--- src/rtl/cfg_frame_queue.sv ---
// Config frame assembler and FIFO: PipeIn words and ASIC frames share one queue
// drained by a valid/ready consumer; counts overflow and timed-out partials.
module cfg_frame_queue #(
    parameter int DATA_W  = 32,
    parameter int CFG_W   = 40,
    parameter int DEPTH   = 4,
    parameter int TIMEOUT = 1024
) (
    input  logic                         okClk,
    input  logic                         rst_we,
    input  logic [DATA_W-1:0]            pipe_data,
    input  logic                         pipe_write,
    input  logic [CFG_W-1:0]             asic_word,
    input  logic                         asic_load,
    input  logic                         flush,
    output logic [CFG_W-1:0]             cfg_word,
    output logic                         cfg_valid,
    input  logic                         cfg_ready,
    output logic [$clog2(DEPTH+1)-1:0]   level,
    output logic                         full,
    output logic                         assembling,
    output logic [15:0]                  overflow_cnt,
    output logic [7:0]                   partial_drop_cnt
);
    localparam int NW   = (CFG_W + DATA_W - 1) / DATA_W;
    localparam int SR_W = NW * DATA_W;
    localparam int IW   = $clog2(NW + 1);
    localparam int TW   = $clog2(TIMEOUT + 1);
    localparam int LW   = $clog2(DEPTH + 1);
    localparam int PW   = $clog2(DEPTH);

    typedef enum logic {IDLE, COLLECT} state_t;

    state_t          state, state_nx;
    logic [SR_W-1:0] sr, sr_nx, sr_shift;
    logic [IW-1:0]   idx, idx_nx;
    logic [TW-1:0]   tmo, tmo_nx;
    logic            frame_done, tmo_drop;

    logic [CFG_W-1:0] pend, pend_nx, push_word;
    logic             pend_v, pend_v_nx, push;

    logic [CFG_W-1:0] mem [DEPTH];
    logic [PW-1:0]    wr_ptr, rd_ptr;
    logic             pop, push_ok, drop;

    always_comb begin
        state_nx   = state;
        sr_nx      = sr;
        idx_nx     = idx;
        tmo_nx     = tmo;
        frame_done = 1'b0;
        tmo_drop   = 1'b0;
        sr_shift   = (sr << DATA_W) | SR_W'(pipe_data);
        unique case (state)
            IDLE: begin
                tmo_nx = '0;
                if (pipe_write) begin
                    sr_nx = SR_W'(pipe_data);
                    if (NW == 1) begin
                        frame_done = 1'b1;
                        idx_nx     = '0;
                    end else begin
                        state_nx = COLLECT;
                        idx_nx   = IW'(1);
                    end
                end
            end
            COLLECT: begin
                if (pipe_write) begin
                    sr_nx  = sr_shift;
                    tmo_nx = '0;
                    if (idx == IW'(NW - 1)) begin
                        frame_done = 1'b1;
                        idx_nx     = '0;
                        state_nx   = IDLE;
                    end else begin
                        idx_nx = idx + IW'(1);
                    end
                end else if (tmo == TW'(TIMEOUT - 1)) begin
                    tmo_drop = 1'b1;
                    state_nx = IDLE;
                    idx_nx   = '0;
                    tmo_nx   = '0;
                end else begin
                    tmo_nx = tmo + TW'(1);
                end
            end
            default: state_nx = IDLE;
        endcase
        if (flush) begin
            state_nx   = IDLE;
            idx_nx     = '0;
            tmo_nx     = '0;
            frame_done = 1'b0;
            tmo_drop   = 1'b0;
        end
    end

    // Pipe completion wins; a colliding ASIC frame waits one cycle in the slot.
    always_comb begin
        push      = 1'b0;
        push_word = sr_nx[CFG_W-1:0];
        pend_nx   = pend;
        pend_v_nx = pend_v;
        if (frame_done) begin
            push = 1'b1;
            if (asic_load) begin
                pend_v_nx = 1'b1;
                pend_nx   = asic_word;
            end
        end else if (pend_v) begin
            push      = 1'b1;
            push_word = pend;
            pend_v_nx = asic_load;
            if (asic_load) pend_nx = asic_word;
        end else if (asic_load) begin
            push      = 1'b1;
            push_word = asic_word;
        end
        if (flush) begin
            push      = 1'b0;
            pend_v_nx = 1'b0;
        end
    end

    assign cfg_valid  = (level != '0);
    assign full       = (level == LW'(DEPTH));
    assign cfg_word   = cfg_valid ? mem[rd_ptr] : '0;
    assign assembling = (state == COLLECT);

    assign pop     = cfg_valid && cfg_ready && !flush;
    assign push_ok = push && (!full || pop);
    assign drop    = push && full && !pop;

    always_ff @(posedge okClk or posedge rst_we) begin
        if (rst_we) begin
            state  <= IDLE;
            sr     <= '0;
            idx    <= '0;
            tmo    <= '0;
            pend   <= '0;
            pend_v <= 1'b0;
        end else begin
            state  <= state_nx;
            sr     <= sr_nx;
            idx    <= idx_nx;
            tmo    <= tmo_nx;
            pend   <= pend_nx;
            pend_v <= pend_v_nx;
        end
    end

    always_ff @(posedge okClk) begin
        if (push_ok) mem[wr_ptr] <= push_word;
    end

    always_ff @(posedge okClk or posedge rst_we) begin
        if (rst_we) begin
            wr_ptr <= '0;
            rd_ptr <= '0;
            level  <= '0;
        end else if (flush) begin
            wr_ptr <= '0;
            rd_ptr <= '0;
            level  <= '0;
        end else begin
            if (push_ok) wr_ptr <= wr_ptr + PW'(1);
            if (pop)     rd_ptr <= rd_ptr + PW'(1);
            if (push_ok && !pop)      level <= level + LW'(1);
            else if (pop && !push_ok) level <= level - LW'(1);
        end
    end

    // Loss counters survive flush and stick at all-ones.
    always_ff @(posedge okClk or posedge rst_we) begin
        if (rst_we) begin
            overflow_cnt     <= '0;
            partial_drop_cnt <= '0;
        end else begin
            if (drop && overflow_cnt != '1)
                overflow_cnt <= overflow_cnt + 16'd1;
            if (tmo_drop && partial_drop_cnt != '1)
                partial_drop_cnt <= partial_drop_cnt + 8'd1;
        end
    end
endmodule

--- config.mk ---
export PLATFORM = ihp-sg13g2
export DESIGN_NAME = cfg_frame_queue
export DESIGN_NICKNAME = d
export VERILOG_FILES = /design/src/rtl/cfg_frame_queue.sv
export SDC_FILE = /design/constraint.sdc
export NUM_CORES = 1
export LEC_CHECK = 0
export ABC_CLOCK_PERIOD_IN_PS = 2300
export BUFFER_PORTS_ARGS = -buffer_cell sg13g2_buf_2
export CAP_MARGIN = 10
export CORE_MARGIN = 22
export CORE_UTILIZATION = 30
export DETAILED_ROUTE_END_ITERATION = 6
export PLACE_DENSITY = 0.51
export RECOVER_POWER = 100
export SLEW_MARGIN = 20
export SYNTH_ARGS = -nofsm -noshare
export SYNTH_HDL_FRONTEND = slang
export SYNTH_SLANG_ARGS = --single-unit
--- constraint.sdc ---
create_clock -name okClk -period 2.3 [get_ports okClk]
set_clock_uncertainty 0.05 [all_clocks]
set_input_delay 0 -clock okClk [delete_from_list [all_inputs] [get_ports okClk]]
set_output_delay 0 -clock okClk [all_outputs]
set_load 0.005 [all_outputs]
==> flow_results.xml, run 1 <==
<?xml version="1.0" encoding="UTF-8"?>
<metrics>
  <group name="placed_design">
    <metric name="place.gp.congestion" unit="">0.5235</metric>
    <metric name="place_hpwl" unit="um">42140</metric>
    <metric name="placedInstanceArea" unit="mm^2">0.02743</metric>
    <metric name="buffer_ports.inserted" unit="">147</metric>
  </group>
  <group name="sta">
    <metric name="report.final.slew_viol_count" unit="">0</metric>
    <metric name="fanout_violations" unit="">0</metric>
    <metric name="slew_headroom" unit="%">70.39</metric>
    <metric name="report.final.setup_viol" unit="">0</metric>
    <metric name="final.setup.tns" unit="ns">0</metric>
    <metric name="finalHoldViolations" unit="">0</metric>
    <metric name="max_freq" unit="GHz">0.5159</metric>
    <metric name="timing_worst_slew_pin_value" unit="ns">0.7424</metric>
    <metric name="finalCriticalPeriod" unit="ns">1.938</metric>
    <metric name="finalCritPeriodShare" unit="%">84.28</metric>
    <metric name="grt_setup_unrepaired" unit="">false</metric>
  </group>
  <group name="run_status">
    <metric name="run_status" unit="">completed</metric>
  </group>
  <group name="power">
    <metric name="cellLeakagePower" unit="nW">3473</metric>
    <metric name="pd_cells" unit="mW/mm^2">491.9</metric>
    <metric name="cellInternalPower" unit="mW">12.35</metric>
    <metric name="part_of_the_total_power_dissipated_in_combinational_logic" unit="%">10.9</metric>
    <metric name="net-switching-power" unit="mW">2.716</metric>
    <metric name="seqPwrFrac" unit="%">58.3</metric>
    <metric name="peakVddDrop" unit="uV">6309</metric>
    <metric name="switching_share" unit="%">18.03</metric>
    <metric name="clkPwrFrac" unit="%">30.8</metric>
  </group>
  <group name="setup_path">
    <metric name="timing.critical_path.required" unit="ns">2.25</metric>
    <metric name="path_class" unit="">reg -&gt; out</metric>
    <metric name="path_max_fanout" unit="">8</metric>
    <metric name="category_of_the_worst_setup_path_capture_point" unit="">output pin</metric>
    <metric name="cp.arrival" unit="ns">1.89</metric>
    <metric name="start_kind" unit="">flop</metric>
  </group>
  <group name="clock_network">
    <metric name="clk_pin_slew_worst_paths" unit="ns">0.03</metric>
    <metric name="cts-root-to-sink-buffers" unit="">3</metric>
    <metric name="cts_max_level" unit="">3</metric>
    <metric name="clock_latency" unit="ns">0.27</metric>
    <metric name="tritoncts_clock_tree" unit="">built</metric>
    <metric name="root_buf_cell" unit="">sg13g2_buf_16</metric>
    <metric name="cts-buffers-inserted" unit="">45</metric>
    <metric name="postCtsSetupRepairBufs" unit="">0</metric>
    <metric name="tritoncts_num_sinks" unit="">286</metric>
  </group>
  <group name="floorplan">
    <metric name="floorplan.die.width" unit="um">334.5</metric>
    <metric name="core_area" unit="mm^2">0.08329</metric>
    <metric name="effective_utilization_at_floorplan" unit="%">30.39</metric>
    <metric name="vertical_die_dimension" unit="um">334.5</metric>
    <metric name="placementRows" unit="">76</metric>
    <metric name="floorplan.io_pins" unit="">148</metric>
    <metric name="die-area" unit="mm^2">0.1119</metric>
    <metric name="well_tap_count" unit="">0</metric>
  </group>
  <group name="synth">
    <metric name="yosysUniqueCellTypes" unit="">33</metric>
    <metric name="synth_seq_cells" unit="">286</metric>
    <metric name="post-synth-top-area-fraction" unit="%">55.36</metric>
    <metric name="post_synth_inst_count" unit="">1294</metric>
    <metric name="synth_area_per_cell" unit="um^2">19.56</metric>
    <metric name="warning_count_from_the_yosys_run" unit="">1</metric>
    <metric name="synthesis.area" unit="mm^2">0.02531</metric>
    <metric name="synth_flop_cell" unit="">sg13g2_dfrbpq_1</metric>
    <metric name="synth-seq-area-share" unit="%">55.36</metric>
    <metric name="synthTopCellsByArea" unit="">sg13g2_dfrbpq_1 55%, sg13g2_o21ai_1 6.2%, sg13g2_mux4_1 6.0%</metric>
    <metric name="synth_commonest_cells" unit="">286 x sg13g2_dfrbpq_1, 174 x sg13g2_nand2_1, 174 x sg13g2_o21ai_1, 130 x sg13g2_nor2_1, 75 x sg13g2_mux2_1</metric>
    <metric name="synthMostInstantiatedCell" unit="">sg13g2_dfrbpq_1</metric>
    <metric name="netlist.top_cell.by_area" unit="">sg13g2_dfrbpq_1</metric>
  </group>
  <group name="final_layout">
    <metric name="num-nets-final" unit="">1817</metric>
    <metric name="diodes" unit="">0</metric>
    <metric name="design_area" unit="mm^2">0.03063</metric>
    <metric name="number_of_filler_instances_in_the_final_layout" unit="">5244</metric>
    <metric name="areaGrowthSynthToFinish" unit="%">21.03</metric>
    <metric name="final_layout_size_suffix_gt1_share" unit="%">7.463</metric>
  </group>
  <group name="global_routing">
    <metric name="via_count_of_the_first_global_routing_pass" unit="">10950</metric>
    <metric name="first_pass_grt_wire_length" unit="um">80270</metric>
    <metric name="grt_antenna_before_repair" unit="">0</metric>
    <metric name="maximum_number_of_pins_on_one_net_before_global_route_repair" unit="">9</metric>
    <metric name="globalRouteOverflowTotal" unit="">0</metric>
    <metric name="global_route.usage.total" unit="%">6.268</metric>
  </group>
  <group name="routing">
    <metric name="via_per_inst" unit="">5.822</metric>
    <metric name="metal2_wl" unit="um">28260</metric>
    <metric name="detailroute.wirelength.metal4" unit="um">600</metric>
    <metric name="post_drt_wl_per_cell" unit="um">30.94</metric>
    <metric name="dr_wl_metal3" unit="um">25030</metric>
    <metric name="ant_nets" unit="">0</metric>
    <metric name="detail_route.first_pass.iterations" unit="">5</metric>
    <metric name="route.final.wire_length" unit="um">53900</metric>
    <metric name="drtIter0Drc" unit="">348</metric>
    <metric name="drt_drc_violations_left" unit="">0</metric>
    <metric name="num_vias" unit="">10140</metric>
  </group>
  <group name="job">
    <metric name="max-cap-violations" unit="">0</metric>
  </group>
  <group name="hold_path">
    <metric name="hold_path_class" unit="">in -&gt; reg</metric>
  </group>
</metrics>
layout make-up:
| class | instances | area (um^2) | share of cell area (%) |
|---|---|---|---|
| Inverter | 13 | 70.76 | 0.2310 |
| Sequential cell | 286 | 14010 | 45.74 |
| Tie cell | 160 | 1161 | 3.791 |
| Timing Repair Buffer | 378 | 3558 | 11.62 |
| Clock inverter | 1 | 7.258 | 0.02369 |
| Clock buffer | 49 | 2223 | 7.256 |
| Multi-Input combinational cell | 855 | 9602 | 31.35 |
metal layers:
metal	GRT usage (%)	vias up	share of wire [%]
Metal1	-	5435	-
Metal5	0	-	0
Metal3	10.51	89	46
Metal2	14.97	4618	52
Metal4	0.007622	0	1.1
timing repair:
action                    CTS  global route
resized for setup           0             0
hold endpoints to repair   76             0
hold buffers               74             0
cells by family after synthesis:
| logic type | count (synthesis) | synth area share (%) |
|---|---|---|
| mux | 115 | 11.40 |
| buf+inv | 152 | 6.495 |
| xor+xnor | 32 | 1.835 |
| flops | 286 | 55.36 |
| other cells | 1 | 0.02867 |
| compound gates | 202 | 7.448 |
| simple gates | 506 | 17.44 |
cell usage in the layout (no fill, tap or decap), types with 40 or more instances in the layout:
master,count
sg13g2_nor2b_1,62
sg13g2_dlygate4sd3_1,74
sg13g2_buf_1,225
sg13g2_buf_16,49
sg13g2_buf_2,79
sg13g2_nor2_1,130
sg13g2_mux4_1,40
sg13g2_dfrbpq_1,286
sg13g2_nand2_1,174
sg13g2_o21ai_1,174
sg13g2_tiehi,160
sg13g2_mux2_1,75
state kept, by name, indices dropped and copies added, names as in the netlist:
signal / cells
assembling: 1
idx: 2
level: 3
mem: 160
overflow_cnt: 16
partial_drop_cnt: 8
pend: 40
pend_v: 1
rd_ptr: 2
sr: 40
tmo: 11
wr_ptr: 2
final timing paths:
kind | start | endpoint | slack [ns] | depth (start not counted)
max | level[2] | cfg_word[24] | 0.36 | 6
min | flush | wr_ptr[1] | 0.04 | 3
max reg2reg | assembling | mem[0][33] | 0.47 | 6
min reg2reg | mem[3][39] | mem[3][39] | 0.23 | 2
max in group asynchronous | rst_we | pend[23] | 0.96 | 6
min in group asynchronous | rst_we | partial_drop_cnt[4] | 0.43 | 3
worst max-delay path, cell delays in order (launching register included):
cell,delay (ns)
sg13g2_dfrbpq_1,0.17
sg13g2_buf_1,0.14
sg13g2_nor3_1,0.60
sg13g2_buf_1,0.36
sg13g2_buf_1,0.20
sg13g2_nor2b_1,0.06
sg13g2_buf_1,0.09
through the flow:
stage	instances	util, %	hold slack, ns	power, mW	worst slack (ns)
3_3_place_gp	1618	32.94	0.1565	10.41	0.4788
3_5_place_dp	1618	32.94	0.1586	10.46	0.4155
6_report	1742	36.78	0.04394	15.07	0.3616
2_1_floorplan	1453	-	0.08131	9.923	0.9381
5_1_grt	1742	36.78	0.01450	15.61	0.06102
4_1_cts	1742	37.07	0.006893	15.21	0.2057
power groups by stage:
stage	registers (mW)	logic, mW	clock network, mW
2_1_floorplan	8.69	1.23	0
5_1_grt	8.87	1.85	4.89
6_report	8.78	1.64	4.65
4_1_cts	8.79	1.71	4.71
3_5_place_dp	8.84	1.62	0
3_3_place_gp	8.82	1.59	0
(Power assumes the default switching activity.)
==> run 2: changes to the inputs <==
- ABC_AREA: default -> 1
- ABC_CLOCK_PERIOD_IN_PS: 2300 -> 1800
- PLACE_DENSITY: 0.51 -> 0.49
- clock period: 2.3 -> 1.8 ns (I/O delays scaled with it)
==> flow_results.xml, run 2 <==
<?xml version="1.0" encoding="UTF-8"?>
<metrics>
  <group name="sta">
    <metric name="finalHoldViolations" unit="">0</metric>
    <metric name="slew_headroom" unit="%">88.44</metric>
    <metric name="finalCriticalPeriod" unit="ns">1.659</metric>
    <metric name="final.setup.tns" unit="ns">0</metric>
    <metric name="finalCritPeriodShare" unit="%">92.14</metric>
    <metric name="post-route-worst-setup-slack" unit="ns">0.1415</metric>
    <metric name="timing_worst_slew_pin_value" unit="ns">0.2899</metric>
    <metric name="grt_setup_unrepaired" unit="">false</metric>
    <metric name="fanout_violations" unit="">0</metric>
    <metric name="report.final.slew_viol_count" unit="">0</metric>
    <metric name="final.hold.worst_slack" unit="ns">0.07800</metric>
    <metric name="report.final.setup_viol" unit="">0</metric>
    <metric name="max_freq" unit="GHz">0.6029</metric>
  </group>
  <group name="synth">
    <metric name="warning_count_from_the_yosys_run" unit="">1</metric>
    <metric name="synth_flop_cell" unit="">sg13g2_dfrbpq_1</metric>
    <metric name="synth_area_per_cell" unit="um^2">16.66</metric>
    <metric name="synth_seq_cells" unit="">286</metric>
    <metric name="synth_commonest_cells" unit="">286 x sg13g2_dfrbpq_1, 223 x sg13g2_o21ai_1, 210 x sg13g2_inv_1, 170 x sg13g2_nand2_1, 159 x sg13g2_a21oi_1</metric>
    <metric name="synth-seq-area-share" unit="%">56.40</metric>
    <metric name="netlist.top_cell.by_area" unit="">sg13g2_dfrbpq_1</metric>
    <metric name="yosysUniqueCellTypes" unit="">26</metric>
    <metric name="post_synth_inst_count" unit="">1491</metric>
    <metric name="dominant_combinational_cell_family_by_area_after_synthesis" unit="">compound AO/OA/AOI/OAI gates</metric>
    <metric name="synthXorXnorAreaFrac" unit="%">1.052</metric>
    <metric name="post_synth_and_or_nand_nor_area_fraction" unit="%">11.38</metric>
    <metric name="muxShareOfSynthArea" unit="%">7.669</metric>
    <metric name="post_synthesis_compound_gate_area_fraction" unit="%">15.70</metric>
    <metric name="synthesis.area" unit="mm^2">0.02484</metric>
    <metric name="synthTopCellsByArea" unit="">sg13g2_dfrbpq_1 56%, sg13g2_o21ai_1 8.1%, sg13g2_mux2_1 7.7%</metric>
    <metric name="post-synth-top-area-fraction" unit="%">56.40</metric>
    <metric name="synthMostInstantiatedCell" unit="">sg13g2_dfrbpq_1</metric>
  </group>
  <group name="final_layout">
    <metric name="areaGrowthSynthToFinish" unit="%">27.59</metric>
    <metric name="sequential_cell_area" unit="mm^2">0.01401</metric>
    <metric name="layout_commonest_cell" unit="">sg13g2_dfrbpq_1</metric>
    <metric name="post_layout_nonfiller_instances" unit="">2026</metric>
    <metric name="final_layout_size_suffix_gt1_share" unit="%">10.17</metric>
    <metric name="registers.top_by_ff_count" unit="">mem</metric>
    <metric name="utilization_after_layout" unit="%">38.88</metric>
    <metric name="design_area" unit="mm^2">0.03170</metric>
    <metric name="multi_input_area" unit="mm^2">0.008916</metric>
    <metric name="num-nets-final" unit="">2101</metric>
    <metric name="mostFrequentLayoutCells" unit="">285 x sg13g2_dfrbpq_1, 230 x sg13g2_buf_1, 223 x sg13g2_o21ai_1</metric>
    <metric name="largest_reg_flops" unit="">160</metric>
    <metric name="layout_top_registers" unit="">mem (160), pend (40), sr (40)</metric>
    <metric name="number_of_filler_instances_in_the_final_layout" unit="">5117</metric>
    <metric name="diodes" unit="">0</metric>
  </group>
  <group name="job">
    <metric name="max-cap-violations" unit="">0</metric>
  </group>
  <group name="setup_path">
    <metric name="path_cells" unit="">nand2_2 -&gt; nor3_2 -&gt; nand4_1 -&gt; nor3_2 -&gt; nand4_1 -&gt; nor3_2 -&gt; nand3_1 -&gt; buf_1 -&gt; nand3_1 -&gt; nand2_2</metric>
    <metric name="start_kind" unit="">flop</metric>
    <metric name="cp.arrival" unit="ns">1.76</metric>
    <metric name="path_max_fanout" unit="">8</metric>
    <metric name="timing.critical_path.required" unit="ns">1.91</metric>
    <metric name="category_of_the_worst_setup_path_capture_point" unit="">flop</metric>
    <metric name="critical-path-max-stage-delay" unit="ns">0.23</metric>
    <metric name="path_class" unit="">reg -&gt; reg</metric>
    <metric name="cpMaxStageDelayCell" unit="">sg13g2_dfrbpq_1</metric>
    <metric name="critical_path.most_common_cell" unit="">sg13g2_nor3_2</metric>
  </group>
  <group name="global_routing">
    <metric name="maximum_number_of_pins_on_one_net_before_global_route_repair" unit="">9</metric>
    <metric name="global_route.usage.total" unit="%">6.540</metric>
    <metric name="first_pass_grt_wire_length" unit="um">83660</metric>
    <metric name="grt_antenna_before_repair" unit="">0</metric>
    <metric name="globalRouteOverflowTotal" unit="">0</metric>
    <metric name="via_count_of_the_first_global_routing_pass" unit="">11900</metric>
  </group>
  <group name="clock_network">
    <metric name="clock_latency" unit="ns">0.27</metric>
    <metric name="cts-buffers-inserted" unit="">45</metric>
    <metric name="tritoncts_num_sinks" unit="">286</metric>
    <metric name="cts_max_level" unit="">3</metric>
    <metric name="root_buf_cell" unit="">sg13g2_buf_16</metric>
    <metric name="cts-root-to-sink-buffers" unit="">3</metric>
    <metric name="clk_pin_slew_worst_paths" unit="ns">0.03</metric>
    <metric name="tritoncts_clock_tree" unit="">built</metric>
  </group>
  <group name="floorplan">
    <metric name="placementRows" unit="">75</metric>
    <metric name="die-area" unit="mm^2">0.1101</metric>
    <metric name="well_tap_count" unit="">0</metric>
    <metric name="floorplan.die.width" unit="um">331.8</metric>
    <metric name="core_area" unit="mm^2">0.08151</metric>
    <metric name="vertical_die_dimension" unit="um">331.8</metric>
    <metric name="floorplan.io_pins" unit="">148</metric>
    <metric name="effective_utilization_at_floorplan" unit="%">30.48</metric>
  </group>
  <group name="routing">
    <metric name="post_drt_wl_per_cell" unit="um">27.49</metric>
    <metric name="via_per_inst" unit="">5.535</metric>
    <metric name="detail_route.first_pass.iterations" unit="">5</metric>
    <metric name="drtIter0Drc" unit="">402</metric>
    <metric name="num_vias" unit="">11210</metric>
    <metric name="drt_drc_violations_left" unit="">0</metric>
    <metric name="ant_nets" unit="">0</metric>
    <metric name="route.final.wire_length" unit="um">55700</metric>
  </group>
  <group name="power">
    <metric name="cellLeakagePower" unit="nW">3296</metric>
    <metric name="p_total" unit="mW">21.01</metric>
    <metric name="peakVddDrop" unit="uV">20070</metric>
    <metric name="pd_cells" unit="mW/mm^2">663.0</metric>
  </group>
  <group name="placed_design">
    <metric name="place.gp.congestion" unit="">0.5192</metric>
    <metric name="buffer_ports.inserted" unit="">147</metric>
    <metric name="placedInstanceArea" unit="mm^2">0.02831</metric>
    <metric name="place_hpwl" unit="um">42440</metric>
    <metric name="numPlacedInstances" unit="">1886</metric>
    <metric name="pre_cts_slack" unit="ns">0.03985</metric>
  </group>
  <group name="run_status">
    <metric name="run_status" unit="">completed</metric>
  </group>
  <group name="hold_path">
    <metric name="hold_path_class" unit="">in -&gt; reg</metric>
  </group>
</metrics>
[run 2: cell count changes after synthesis, moves of 30 or more]
cell and delta:
sg13g2_mux4_1 -40, sg13g2_nor2_1 -60, sg13g2_buf_1 +37, sg13g2_nor2b_1 -57, sg13g2_nor4_1 -30, sg13g2_buf_2 -31
sg13g2_nand2b_1 +30, sg13g2_a22oi_1 +38, sg13g2_mux2_1 +30, sg13g2_or4_1 -33, sg13g2_inv_1 +197, sg13g2_a21oi_1 +145
sg13g2_o21ai_1 +49, sg13g2_buf_4 -37
[run 2: worst paths after layout]
path	cells after the start	slack, ns	start	end
max	10	0.14	overflow_cnt[1]	overflow_cnt[0]
min	6	0.08	pipe_write	pend_v
max reg2reg	10	0.14	overflow_cnt[1]	overflow_cnt[0]
min reg2reg	1	0.22	tmo[0]	tmo[0]
max in group asynchronous	6	0.57	rst_we	pend[31]
min in group asynchronous	3	0.48	rst_we	overflow_cnt[0]
[run 2: area by class of cell]
type	instances	share of cell area, %
Clock buffer	49	7.012
Clock inverter	1	0.02290
Inverter	210	3.618
Multi-Input combinational cell	896	28.13
Sequential cell	286	44.21
Tie cell	160	3.664
Timing Repair Buffer	424	13.34
[run 2: cells by family (layout without fill, tap and decap cells)]
logic type                count (synthesis)  count (layout)
AOI/OAI and AO/OA                       422             422
and+or+nand+nor                         351             351
DFF                                     286             286
buffers and inverters                   308             684
xor gates and xnor gates                 18              18
other                                     1             160
muxes                                   105             105
[run 2: repair_timing]
| action | in CTS | in global routing |
|---|---|---|
| setup buffers | 0 | 15 |
| endpoints found under the setup margin | 0 | 50 |
| endpoints found under the hold margin | 77 | 0 |
| hold buffers | 76 | 0 |
| gates resized for setup | 0 | 11 |
[run 2: worst max-delay path, delay by kind of cell (launching register included)]
| family | cells | cell delay [ns] |
|---|---|---|
| buf+inv | 1 | 0.20 |
| flops | 1 | 0.23 |
| simple gates | 9 | 1.07 |
[run 2: power by group]
group	internal (mW)	switching (mW)	total [mW]
combinational	1.56	2.12	3.68
clock	3.96	2.02	5.98
sequential	10.9	0.404	11.3
total	16.5	4.55	21.0
[run 2: layer usage]
| metal | vias to the layer above | track usage [%] | routed length (um) |
|---|---|---|---|
| Metal1 | 6019 | - | - |
| Metal2 | 5092 | 15.16 | 28580 |
| Metal3 | 103 | 11.34 | 26340 |
| Metal4 | 0 | 0 | 775 |
| Metal5 | - | 0 | 0 |
==> run 3: changes to the inputs <==
- CAP_MARGIN: 10 -> 0
- GPL_TIMING_DRIVEN: default -> 0
==> flow_results.xml, run 3 (same netlist as run 2, synthesis figures left out) <==
<?xml version="1.0" encoding="UTF-8"?>
<metrics>
  <group name="run_status">
    <metric name="run_status" unit="">completed</metric>
  </group>
  <group name="floorplan">
    <metric name="effective_utilization_at_floorplan" unit="%">30.48</metric>
    <metric name="core_area" unit="mm^2">0.08151</metric>
    <metric name="vertical_die_dimension" unit="um">331.8</metric>
    <metric name="floorplan.io_pins" unit="">148</metric>
    <metric name="floorplan.die.width" unit="um">331.8</metric>
    <metric name="placementRows" unit="">75</metric>
    <metric name="die-area" unit="mm^2">0.1101</metric>
    <metric name="well_tap_count" unit="">0</metric>
  </group>
  <group name="placed_design">
    <metric name="place_hpwl" unit="um">51370</metric>
    <metric name="buffer_ports.inserted" unit="">145</metric>
    <metric name="pre_cts_slack" unit="ns">-0.9162</metric>
    <metric name="place.gp.congestion" unit="">0.5153</metric>
  </group>
  <group name="hold_path">
    <metric name="worstHoldPathCells" unit="">3</metric>
    <metric name="hold_path_class" unit="">in -&gt; reg</metric>
    <metric name="worst_hold_startpoint" unit="">pipe_write</metric>
  </group>
  <group name="sta">
    <metric name="timing_worst_slew_pin_value" unit="ns">0.3548</metric>
    <metric name="finalCritPeriodShare" unit="%">98.87</metric>
    <metric name="grt_setup_unrepaired" unit="">true</metric>
    <metric name="report.final.setup_viol" unit="">0</metric>
    <metric name="fanout_violations" unit="">0</metric>
    <metric name="max_freq" unit="GHz">0.5619</metric>
    <metric name="finalCriticalPeriod" unit="ns">1.780</metric>
    <metric name="slew_headroom" unit="%">85.85</metric>
    <metric name="report.final.slew_viol_count" unit="">0</metric>
    <metric name="post-route-worst-setup-slack" unit="ns">0.02034</metric>
    <metric name="finalHoldViolations" unit="">0</metric>
  </group>
  <group name="global_routing">
    <metric name="grt_antenna_before_repair" unit="">0</metric>
    <metric name="first_pass_grt_wire_length" unit="um">97980</metric>
    <metric name="global_route.usage.total" unit="%">7.906</metric>
    <metric name="via_count_of_the_first_global_routing_pass" unit="">12620</metric>
    <metric name="globalRouteOverflowTotal" unit="">0</metric>
    <metric name="maximum_number_of_pins_on_one_net_before_global_route_repair" unit="">9</metric>
  </group>
  <group name="final_layout">
    <metric name="final_layout_size_suffix_gt1_share" unit="%">17.66</metric>
    <metric name="diodes" unit="">0</metric>
    <metric name="largest_reg_flops" unit="">160</metric>
    <metric name="num-nets-final" unit="">2193</metric>
    <metric name="utilization_after_layout" unit="%">41.09</metric>
    <metric name="areaGrowthSynthToFinish" unit="%">34.83</metric>
    <metric name="registers.top_by_ff_count" unit="">mem</metric>
    <metric name="mostFrequentLayoutCells" unit="">280 x sg13g2_dfrbpq_1, 223 x sg13g2_o21ai_1, 213 x sg13g2_buf_1</metric>
    <metric name="layout_top_registers" unit="">mem (160), pend (40), sr (40)</metric>
    <metric name="layout_commonest_cell" unit="">sg13g2_dfrbpq_1</metric>
  </group>
  <group name="clock_network">
    <metric name="clock_latency" unit="ns">0.27</metric>
    <metric name="clk_pin_slew_worst_paths" unit="ns">0.02</metric>
    <metric name="cts-root-to-sink-buffers" unit="">3</metric>
    <metric name="cts_max_level" unit="">3</metric>
    <metric name="root_buf_cell" unit="">sg13g2_buf_16</metric>
    <metric name="cts-buffers-inserted" unit="">45</metric>
    <metric name="tritoncts_clock_tree" unit="">built</metric>
    <metric name="tritoncts_num_sinks" unit="">286</metric>
  </group>
  <group name="setup_path">
    <metric name="path_cells" unit="">nand2_2 -&gt; buf_2 -&gt; buf_8 -&gt; nor3_2 -&gt; buf_2 -&gt; nand2_2 -&gt; nand2_2 -&gt; nand2_2 -&gt; inv_2 -&gt; nand2_2 -&gt; nor2_2 -&gt; buf_8 -&gt; buf_8 -&gt; buf_16 -&gt; mux2_1</metric>
    <metric name="timing.rr.start" unit="">assembling</metric>
    <metric name="timing.critical_path.required" unit="ns">1.90</metric>
    <metric name="critical_path.most_common_cell" unit="">sg13g2_nand2_2</metric>
    <metric name="worstPathBufferInverterCount" unit="">7</metric>
    <metric name="critical-path-max-stage-delay" unit="ns">0.20</metric>
    <metric name="path_depth" unit="">15</metric>
    <metric name="cp.arrival" unit="ns">1.88</metric>
    <metric name="rr_worst_depth" unit="">15</metric>
    <metric name="path_max_fanout" unit="">8</metric>
    <metric name="cpLargestDelayFamily" unit="">simple AND/OR/NAND/NOR gates</metric>
    <metric name="cpMaxStageDelayCell" unit="">sg13g2_dfrbpq_2</metric>
    <metric name="path_class" unit="">reg -&gt; reg</metric>
    <metric name="category_of_the_worst_setup_path_capture_point" unit="">flop</metric>
    <metric name="start_kind" unit="">flop</metric>
    <metric name="startpoint" unit="">assembling</metric>
  </group>
  <group name="routing">
    <metric name="drtIter0Drc" unit="">543</metric>
    <metric name="route.final.wire_length" unit="um">68160</metric>
    <metric name="num_vias" unit="">12100</metric>
    <metric name="post_drt_wl_per_cell" unit="um">32.18</metric>
    <metric name="drt_drc_violations_left" unit="">0</metric>
    <metric name="dr_wl_metal3" unit="um">30200</metric>
    <metric name="ant_nets" unit="">0</metric>
    <metric name="metal2_wl" unit="um">35800</metric>
    <metric name="detail_route.first_pass.iterations" unit="">5</metric>
    <metric name="via_per_inst" unit="">5.712</metric>
    <metric name="detailroute.wirelength.metal4" unit="um">2151</metric>
  </group>
  <group name="job">
    <metric name="max-cap-violations" unit="">0</metric>
  </group>
  <group name="power">
    <metric name="pd_cells" unit="mW/mm^2">642.7</metric>
    <metric name="peakVddDrop" unit="uV">11670</metric>
    <metric name="cellLeakagePower" unit="nW">3221</metric>
  </group>
</metrics>
run 3: power breakdown:
| part | total (mW) | switching [mW] | internal, mW |
|---|---|---|---|
| logic | 4.17 | 2.39 | 1.79 |
| clock network | 6.01 | 2.05 | 3.96 |
| registers | 11.3 | 0.390 | 10.9 |
| total | 21.5 | 4.83 | 16.7 |
run 3: worst register-to-register path, delay by kind of cell (launching register included):
kind,cells,stage delay [ns]
buf+inv,7,0.63
flops,1,0.20
simple gates,7,0.64
mux,1,0.16
run 3: what timing repair did:
item | in CTS | in global routing
pin swaps | 15 | 19
hold buffers | 76 | 0
endpoints found under the setup margin | 262 | 242
endpoints found under the hold margin | 78 | 0
setup buffers | 54 | 43
resized for setup | 145 | 90
run 3: path summary, 6_finish.rpt:
kind,slack [ns],to
min,0.18,sr[27]
max,0.02,mem[3][26]
max reg2reg,0.02,mem[3][26]
min reg2reg,0.24,idx[1]
min in group asynchronous,0.32,partial_drop_cnt[7]
max in group asynchronous,0.50,sr[28]
run 3: routing by layer:
| metal | global-route usage (%) | part of all wire (%) |
|---|---|---|
| Metal5 | 0 | 0.0059 |
| Metal4 | 0.2652 | 3.2 |
| Metal3 | 12.81 | 44 |
| Metal2 | 19.22 | 53 |
run 3: cell type report:
class | count | area [um^2]
Fill cell | 5040 | 48020
Sequential cell | 286 | 14020
Multi-Input combinational cell | 896 | 9146
Timing Repair Buffer | 419 | 4710
Clock buffer | 49 | 2223
Tie cell | 160 | 1161
Inverter | 210 | 1158
Buffer | 97 | 1069
Clock inverter | 1 | 7.258
run 3: per-stage QoR:
step                      power, mW  TNS [ns]  cells  hold WS (ns)  area, um^2
after floorplan               13.49         0   1650       0.04939       26000
after global placement        15.08   -112.38   1795        0.1263       27310
after detailed placement      15.30   -150.37   1906        0.1300       28120
after CTS                     21.55  -0.02427   2086       0.09453       32660
after global routing          22.42    -2.132   2118        0.1734       33500
final                         21.53         0   2118        0.1839       33500
